<file path="src/rtl/mem_arb_pkg.sv">
// Shared constants and bundles for the scratchpad port arbiter.
// Memory command and access-size encodings.
package mem_arb_pkg;

  localparam logic M_XRD = 1'b0;
  localparam logic M_XWR = 1'b1;

  localparam logic [2:0] MT_B  = 3'd0;
  localparam logic [2:0] MT_H  = 3'd1;
  localparam logic [2:0] MT_W  = 3'd3;
  localparam logic [2:0] MT_BU = 3'd4;
  localparam logic [2:0] MT_HU = 3'd5;

  localparam int PKG_AW = 32;
  localparam int PKG_DW = 32;

  typedef struct packed {
    logic [PKG_AW-1:0] addr;
    logic [PKG_DW-1:0] data;
    logic              fcn;
    logic [2:0]        typ;
  } mem_req_t;

  typedef struct packed {
    logic [PKG_DW-1:0] data;
  } mem_resp_t;

endpackage

</file>
<file path="src/rtl/arb_tag_fifo.sv">
// In-order requester-ID FIFO for outstanding memory accesses.
// Push at full is allowed when a pop frees the head slot in the same cycle.
module arb_tag_fifo
  import mem_arb_pkg::*;
#(
  parameter int DEPTH = 4,
  parameter int W     = 2
) (
  input  logic                     clk,
  input  logic                     rst,
  input  logic                     push,
  input  logic                     pop,
  input  logic [W-1:0]             din,
  output logic [W-1:0]             dout,
  output logic                     full,
  output logic                     empty,
  output logic [$clog2(DEPTH):0]   count
);

  localparam int PW = $clog2(DEPTH);

  logic [PW:0]  wr_q, wr_d;
  logic [PW:0]  rd_q, rd_d;
  logic [W-1:0] mem_q [DEPTH];
  logic         do_push, do_pop;

  assign empty = (wr_q == rd_q);
  assign full  = (wr_q[PW] != rd_q[PW]) &&
                 (wr_q[PW-1:0] == rd_q[PW-1:0]);
  assign count = wr_q - rd_q;
  assign dout  = mem_q[rd_q[PW-1:0]];

  assign do_pop  = pop && !empty;
  assign do_push = push && (!full || do_pop);

  always_comb begin
    wr_d = wr_q;
    rd_d = rd_q;
    if (do_push) wr_d = wr_q + 1'b1;
    if (do_pop)  rd_d = rd_q + 1'b1;
  end

  always_ff @(posedge clk or posedge rst) begin
    if (rst) begin
      wr_q <= '0;
      rd_q <= '0;
    end else begin
      wr_q <= wr_d;
      rd_q <= rd_d;
    end
  end

  // Tag storage needs no reset; pointers define what is valid.
  always_ff @(posedge clk) begin
    if (do_push) mem_q[wr_q[PW-1:0]] <= din;
  end

endmodule

</file>
<file path="src/rtl/mem_port_arbiter.sv">
// Round-robin arbiter sharing one memory port among NR requesters,
// routing in-order responses back through a tag FIFO.
module mem_port_arbiter
  import mem_arb_pkg::*;
#(
  parameter int NR    = 3,
  parameter int DEPTH = 4,
  parameter int AW    = 32,
  parameter int DW    = 32
) (
  input  logic                    clk,
  input  logic                    rst,
  input  logic [NR-1:0]           req_valid,
  output logic [NR-1:0]           req_ready,
  input  logic [NR-1:0][AW-1:0]   req_addr,
  input  logic [NR-1:0][DW-1:0]   req_data,
  input  logic [NR-1:0]           req_fcn,
  input  logic [NR-1:0][2:0]      req_typ,
  output logic [NR-1:0]           resp_valid,
  output logic [DW-1:0]           resp_data,
  output logic                    mem_req_valid,
  input  logic                    mem_req_ready,
  output logic [AW-1:0]           mem_req_addr,
  output logic [DW-1:0]           mem_req_data,
  output logic                    mem_req_fcn,
  output logic [2:0]              mem_req_typ,
  input  logic                    mem_resp_valid,
  input  logic [DW-1:0]           mem_resp_data,
  output logic [$clog2(DEPTH):0]  outstanding,
  output logic                    err_orphan
);

  localparam int IW = $clog2(NR);

  logic [IW-1:0] rr_q, rr_d;
  logic [IW-1:0] win, head;
  logic          any, issue_ok, accept, pop;
  logic          full, empty;
  logic          orphan_q, orphan_d;

  always_comb begin
    win = '0;
    any = 1'b0;
    for (int k = 0; k < NR; k++) begin
      if (!any && req_valid[(int'(rr_q) + k) % NR]) begin
        any = 1'b1;
        win = IW'((int'(rr_q) + k) % NR);
      end
    end
  end

  // A same-cycle response frees a slot, so a full FIFO can still accept.
  assign issue_ok = mem_req_ready && (!full || mem_resp_valid);
  assign accept   = !rst && any && issue_ok;
  assign pop      = !rst && mem_resp_valid && !empty;

  assign mem_req_valid = accept;
  assign req_ready     = accept ? (NR'(1) << win) : '0;
  assign resp_valid    = pop ? (NR'(1) << head) : '0;
  assign resp_data     = mem_resp_data;

  assign mem_req_addr = req_addr[win];
  assign mem_req_data = req_data[win];
  assign mem_req_fcn  = req_fcn[win];
  assign mem_req_typ  = req_typ[win];

  always_comb begin
    rr_d     = rr_q;
    orphan_d = orphan_q;
    if (accept)
      rr_d = (win == IW'(NR - 1)) ? '0 : win + IW'(1);
    if (mem_resp_valid && empty)
      orphan_d = 1'b1;
  end

  always_ff @(posedge clk or posedge rst) begin
    if (rst) begin
      rr_q     <= '0;
      orphan_q <= 1'b0;
    end else begin
      rr_q     <= rr_d;
      orphan_q <= orphan_d;
    end
  end

  assign err_orphan = orphan_q;

  arb_tag_fifo #(
    .DEPTH (DEPTH),
    .W     (IW)
  ) u_tags (
    .clk   (clk),
    .rst   (rst),
    .push  (accept),
    .pop   (pop),
    .din   (win),
    .dout  (head),
    .full  (full),
    .empty (empty),
    .count (outstanding)
  );

endmodule
</file>
<file path="config.mk">
export PLATFORM = ihp-sg13g2
export DESIGN_NAME = mem_port_arbiter
export DESIGN_NICKNAME = d
export VERILOG_FILES = /design/src/rtl/mem_arb_pkg.sv /design/src/rtl/arb_tag_fifo.sv /design/src/rtl/mem_port_arbiter.sv
export SDC_FILE = /design/constraint.sdc
export NUM_CORES = 1
export LEC_CHECK = 0
export BUFFER_PORTS_ARGS = -buffer_cell sg13g2_buf_2
export CAP_MARGIN = 20
export CORE_UTILIZATION = 39
export DETAILED_ROUTE_END_ITERATION = 6
export PLACE_DENSITY = 0.89
export REMOVE_ABC_BUFFERS = 1
export SYNTH_ARGS = -nofsm -noshare
export SYNTH_HDL_FRONTEND = slang
export SYNTH_SLANG_ARGS = --single-unit
</file>
<file path="constraint.sdc">
create_clock -name clk -period 3.65 [get_ports clk]
set_clock_uncertainty 0.05 [all_clocks]
set_input_delay 0.1825 -clock clk [delete_from_list [all_inputs] [get_ports clk]]
set_output_delay 0.1825 -clock clk [all_outputs]
set_load 0.01 [all_outputs]
</file>
==> flow_metrics.py, run 1 <==
metrics = {
    "run_status": {
        "outcome": "finished, final reports clean",
    },
    "synth": {
        "syn_inst": 423,
        "ys_seq_elements": 17,
        "synth_area_per_cell_sq_um": 10.5,
        "ys_seq_area_share_pct": 18.7,
        "ys_warn_count": 1,
        "syn_area_sq_um": 4450,
        "synthFlopType": "dfrbpq_1",
        "yosysUniqueCellTypes": 27,
    },
    "routing": {
        "viasPerCell": 5.60,
        "wl_metal2_um": 9570,
        "drt-pass1-iter-count": 4,
        "first_iter_violations": 315,
        "vias": 3935,
        "top_layer": "Metal5",
        "route.metal4.wl_um": 973,
        "wl_per_cell_um": 29.0,
        "wl_metal3_um": 9390,
        "finalWirelength_um": 20400,
        "drcViolationCount": 0,
        "final_antenna_net_count": 0,
    },
    "die": {
        "n_tap_cell": 0,
        "die_h_um": 142,
        "io-pin-count": 354,
        "core_area_sq_um": 10800,
        "start_util_pct": 41.1,
        "fp.dieArea_sq_um": 20100,
        "row_count": 27,
        "die_x_um": 142,
    },
    "cells_and_area": {
        "diodes": 0,
        "multi_input_area_sq_um": 2610,
        "final_util_pct": 64.1,
        "syn2layout_area_growth_pct": 56.2,
        "fillers": 580,
        "design_area_sq_um": 6940,
        "layout_commonest_cell": "buf_2",
        "drive_gt1_share_pct": 42.2,
        "ff_latch_area_sq_um": 833,
        "layout.cells.non_filler": 703,
        "layout_common_cells": "buf_2 (289), inv_1 (76), a21oi_1 (72)",
        "nets": 945,
    },
    "timing": {
        "finalSetupViolations": 0,
        "fin_crit_sh_pct": 61.4,
        "timing.hold.ws_ns": 0.166,
        "setup-tns-final_ns": 0,
        "clock.fmax_mhz": 446,
        "slew_headroom_pct": 87.8,
        "worst_slew_pin_slew_ns": 0.307,
        "finalHoldViolCount": 0,
        "final.setup.worst_slack_ns": 1.41,
        "rsz0062_at_grt": "false",
        "drv_fanout": 0,
        "slew_violations": 0,
        "post-route-min-period_ns": 2.24,
    },
    "power": {
        "p_sw_share_pct": 40.7,
        "pwr-share-comb_pct": 63.9,
        "leakage_nw": 295,
        "power.total_mw": 1.46,
        "switchingPower_uw": 592,
        "power_density_nw_per_um2": 210,
        "pwr-share-seq_pct": 29.5,
        "internal-power_uw": 864,
        "clkPwrFrac_pct": 6.7,
        "ir_drop_v": 0.00277,
    },
    "setup_path": {
        "end_kind": "primary output",
        "reg2reg_depth": 5,
        "path_cells": "nand2b_1, a21o_1, a21oi_1, buf_1, buf_1, buf_1, buf_1, buf_1, a21oi_1, a22oi_1, buf_2",
        "cpMostUsedCell": "buf_1",
        "critical_path_buf_inv_count": 6,
        "cp.arrival_ns": 2.01,
        "path_max_fanout": 8,
        "crit_family": "buffers and inverters",
        "cp-start-kind": "flop",
        "worstReg2RegStart": "rr_q[1]$_DFFE_PP0P_",
        "slowest_stage": "a21oi_1",
        "reg2reg_to": "u_tags.mem_q[2][0]$_DFFE_PP_",
        "crit_type": "flop to primary output",
        "crit_path_max_incr_delay_ns": 0.24,
        "timing.reg2reg.setup_slack_ns": 2.23,
        "required_ns": 3.42,
    },
    "place": {
        "dp.cells": 695,
        "dp_hpwl_um": 18400,
        "place.gp.congestion": 0.652,
        "pre_cts_slack_ns": 1.63,
        "io_buffers": 289,
        "postPlaceCellArea_sq_um": 6850,
    },
    "grt": {
        "grt_max_degree": 9,
        "grt_pass1_wl_um": 28500,
        "grt_pass1_vias": 3863,
        "grt_overflow": 0,
        "antenna_found_initial": 0,
        "track_usage_pct": 13.1,
    },
    "hold_path": {
        "whs_path_depth": 2,
        "whs_endpoint": "err_orphan$_DFFE_PP0P_",
        "hold_path.class": "input pin to flop",
        "hold_start": "mem_resp_valid",
    },
    "clock_network": {
        "cts_buffers": 5,
        "clock_latency_ns": 0.19,
        "clockBufferDepth": 2,
        "root_buffer": "buf_4",
        "postCtsSetupBuffers": 0,
        "post_cts_resized": 0,
        "holdBufCountCts": 0,
        "clk_pin_slew_worst_paths_ns": 0.04,
        "clock-sinks": 17,
        "h-tree-depth": 2,
        "tritoncts": "built",
    },
    "flow_run": {
        "cap_violations": 0,
    },
}
## synthesized netlist by cell type, types with 2 or more instances
cell type | number | share of area [%]
nand2b_1 | 6 | 1.2
nor2_1 | 2 | 0.33
a21o_1 | 4 | 1.1
nor3_1 | 6 | 1.2
nand3_1 | 2 | 0.41
dfrbpq_1 | 17 | 19
buf_8 | 3 | 1.6
a21oi_1 | 72 | 15
mux4_1 | 2 | 1.7
xnor2_1 | 9 | 2.9
xor2_1 | 3 | 0.98
buf_1 | 62 | 10
mux2_1 | 8 | 3.3
nand2_1 | 70 | 11
buf_2 | 2 | 0.41
nand3b_1 | 2 | 0.57
inv_1 | 73 | 8.9
nor2b_1 | 4 | 0.82
a22oi_1 | 68 | 17
## flip-flops by register name, summed over array words and instances (netlist names)
signal	cells
u_tags.rd_q	3
rr_q	2
u_tags.wr_q	3
u_tags.mem_q	8
err_orphan	1
## worst register-to-register path, delay by kind of cell, from the launching register on
family | cells | stage delay (ns)
buf+inv | 2 | 0.46
simple gates | 1 | 0.31
flops | 1 | 0.21
mux | 1 | 0.15
compound gates | 1 | 0.12
## final cells by class
class | count | area share (%)
clock buffer | 5 | 1.05
tie | 8 | 0.836
sequential | 17 | 12.0
multi-input combinational | 263 | 37.6
clock inverter | 3 | 0.235
inverter | 74 | 5.88
timing repair buffer | 333 | 42.4
## worst max path at each step
| stage | start | endpoint | slack, ns | cells after the start |
|---|---|---|---|---|
| 2_1_floorplan | rr_q[1]$_DFFE_PP0P_ | rr_q[0]$_DFFE_PP0P_ | -0.08 | 5 |
| 3_3_place_gp | rr_q[1]$_DFFE_PP0P_ | mem_req_addr[20] | 1.71 | 11 |
| 3_5_place_dp | rr_q[1]$_DFFE_PP0P_ | mem_req_data[2] | 1.63 | 11 |
| 4_1_cts | rr_q[1]$_DFFE_PP0P_ | mem_req_data[2] | 1.42 | 11 |
| 5_1_grt | rr_q[1]$_DFFE_PP0P_ | mem_req_addr[20] | 1.21 | 11 |
| 6_report | rr_q[1]$_DFFE_PP0P_ | mem_req_data[2] | 1.41 | 11 |
## power by group through the flow
stage | registers, mW | logic (mW) | clock network [mW]
floorplan | 0.413 | 0.586 | 0
global placement | 0.423 | 0.896 | 0
detailed placement | 0.431 | 0.923 | 0
CTS | 0.428 | 0.928 | 0.0978
global route | 0.437 | 1.01 | 0.106
finish | 0.429 | 0.930 | 0.0970
## cells by family (layout without fill, tap and decap cells)
logic type / after synthesis / count (layout) / share of synthesized area [%]
compound gates: 144 / 144 / 32.5
buf+inv: 142 / 415 / 22.3
simple gates: 97 / 97 / 17.4
flops: 17 / 17 / 18.7
xor+xnor: 12 / 12 / 3.92
mux: 10 / 10 / 4.98
other cells: 1 / 8 / 0.163
## routing by layer
layer   up-vias  global-route usage, %
Metal1     1941                      -
Metal2     1801                   30.5
Metal3      181                   21.6
Metal4       12                  0.231
Metal5        -                   1.07
Note: power is estimated with default switching activity, not from simulation.
==> inputs of run 2 (changes only) <==
--- a/config.mk
+++ b/config.mk
@@ -7,9 +7,9 @@
 export LEC_CHECK = 0
 export BUFFER_PORTS_ARGS = -buffer_cell sg13g2_buf_2
 export CAP_MARGIN = 20
-export CORE_UTILIZATION = 39
+export CORE_UTILIZATION = 32
 export DETAILED_ROUTE_END_ITERATION = 6
-export PLACE_DENSITY = 0.89
+export PLACE_DENSITY = 0.78
 export REMOVE_ABC_BUFFERS = 1
 export SYNTH_ARGS = -nofsm -noshare
 export SYNTH_HDL_FRONTEND = slang
==> constraint.sdc (replaced) <==
create_clock -name clk -period 1.96 [get_ports clk]
set_clock_uncertainty 0.05 [all_clocks]
set_input_delay 0.098 -clock clk [delete_from_list [all_inputs] [get_ports clk]]
set_output_delay 0.098 -clock clk [all_outputs]
set_load 0.01 [all_outputs]
==> flow_metrics.py, run 2 (synthesized netlist as in run 1, its figures left out) <==
metrics = {
    "run_status": {
        "outcome": "finished, final reports clean",
    },
    "place": {
        "pre_cts_slack_ns": 0.540,
        "dp.cells": 704,
        "io_buffers": 289,
        "place.gp.congestion": 0.665,
        "dp_hpwl_um": 18500,
    },
    "power": {
        "power_density_nw_per_um2": 389,
        "power.total_mw": 2.72,
        "leakage_nw": 438,
        "ir_drop_v": 0.00600,
    },
    "setup_path": {
        "crit_cells": 9,
        "critical_path_buf_inv_count": 4,
        "slowest_stage": "dfrbpq_1",
        "required_ns": 1.81,
        "crit_type": "flop to primary output",
        "critical_path.startpoint": "rr_q[1]$_DFFE_PP0P_",
        "cp.arrival_ns": 1.49,
        "path_cells": "a21oi_1, nor2_1, nand2b_1, buf_1, buf_1, buf_1, nand2_1, a22oi_1, buf_2",
        "setup.worst_path.end": "mem_req_addr[29]",
        "end_kind": "primary output",
        "cpMostUsedCell": "buf_1",
        "crit_path_max_incr_delay_ns": 0.22,
        "timing.reg2reg.setup_slack_ns": 0.57,
        "path_max_fanout": 8,
        "crit_family": "buffers and inverters",
        "cp-start-kind": "flop",
        "worstReg2RegStart": "u_tags.rd_q[0]$_DFFE_PP0P_",
        "reg2reg_to": "u_tags.mem_q[3][1]$_DFFE_PP_",
        "reg2reg_depth": 6,
    },
    "clock_network": {
        "h-tree-depth": 2,
        "tritoncts": "built",
        "clock_latency_ns": 0.19,
        "cts_buffers": 5,
        "holdBufCountCts": 0,
        "postCtsSetupBuffers": 0,
        "clockBufferDepth": 2,
        "clk_pin_slew_worst_paths_ns": 0.04,
        "root_buffer": "buf_4",
        "clock-sinks": 17,
        "post_cts_resized": 0,
    },
    "grt": {
        "track_usage_pct": 11.4,
        "grt_pass1_vias": 3946,
        "antenna_found_initial": 0,
        "grt_overflow": 0,
        "grt_pass1_wl_um": 29300,
        "grt_max_degree": 9,
    },
    "die": {
        "n_tap_cell": 0,
        "io-pin-count": 354,
        "core_area_sq_um": 13300,
        "row_count": 30,
        "die_h_um": 153,
        "fp.dieArea_sq_um": 23400,
        "die_x_um": 153,
        "start_util_pct": 33.3,
    },
    "flow_run": {
        "cap_violations": 0,
    },
    "timing": {
        "rsz0062_at_grt": "false",
        "slew_headroom_pct": 91.3,
        "drv_fanout": 0,
        "finalHoldViolCount": 0,
        "post-route-min-period_ns": 1.64,
        "clock.fmax_mhz": 609,
        "slew_violations": 0,
        "fin_crit_sh_pct": 83.7,
        "worst_slew_pin_slew_ns": 0.218,
        "finalSetupViolations": 0,
        "final.setup.worst_slack_ns": 0.319,
        "setup-tns-final_ns": 0,
    },
    "cells_and_area": {
        "diodes": 0,
        "largest_reg_flops": 8,
        "syn2layout_area_growth_pct": 57.8,
        "layout_common_cells": "buf_2 (292), inv_1 (76), a21oi_1 (72)",
        "layout.cells.non_filler": 712,
        "nets": 954,
        "layout_commonest_cell": "buf_2",
        "drive_gt1_share_pct": 42.1,
        "final_util_pct": 52.6,
    },
    "routing": {
        "viasPerCell": 5.49,
        "final_antenna_net_count": 0,
        "wl_per_cell_um": 28.8,
        "first_iter_violations": 236,
        "drcViolationCount": 0,
        "drt-pass1-iter-count": 5,
        "finalWirelength_um": 20500,
        "vias": 3908,
    },
    "hold_path": {
        "whs_path_depth": 2,
        "hold_path.class": "input pin to flop",
    },
}
run 2: where the power goes:
| group | total [mW] | internal (mW) | switching (mW) |
|---|---|---|---|
| Clock | 0.185 | 0.0983 | 0.0869 |
| Sequential | 0.793 | 0.681 | 0.112 |
| Combinational | 1.75 | 0.844 | 0.902 |
| Total | 2.72 | 1.62 | 1.10 |
run 2: stage by stage:
stage               area [sq um]  hold slack, ns
floorplan                   3910           0.146
global placement            6920           0.146
detailed placement          6920           0.146
CTS                         7010          0.0563
global route                7010          0.0569
finish                      7010          0.0633
run 2: routing by layer:
metal	up-vias	wire (um)	global-route usage, %
Metal5	-	133	0.272
Metal1	1963	-	-
Metal4	6	993	0.117
Metal3	186	10000	20.0
Metal2	1753	9360	25.8
run 2: worst register-to-register path, delay by kind of cell, from the launching register on:
kind	cells	stage delay, ns
xor gates and xnor gates	1	0.21
buffers and inverters	1	0.08
DFF	1	0.31
muxes	1	0.18
and+or+nand+nor	3	0.46
run 2: final cells by class:
type | instances | area (sq um)
multi-input cells | 263 | 2610
flip-flops and latches | 17 | 833
fillers | 822 | 6320
repair buffers | 342 | 3010
clock buffers | 5 | 72.6
inverters | 74 | 408
tie cells | 8 | 58.1
clock inverters | 3 | 16.3
run 2: worst min-delay path by stage:
stage,slack (ns),endpoint,startpoint
detailed placement,0.15,resp_data[18],mem_resp_data[18]
floorplan,0.15,resp_data[0],mem_resp_data[0]
CTS,0.06,err_orphan$_DFFE_PP0P_,mem_resp_valid
global placement,0.15,resp_data[18],mem_resp_data[18]
global route,0.06,err_orphan$_DFFE_PP0P_,mem_resp_valid
finish,0.06,err_orphan$_DFFE_PP0P_,mem_resp_valid
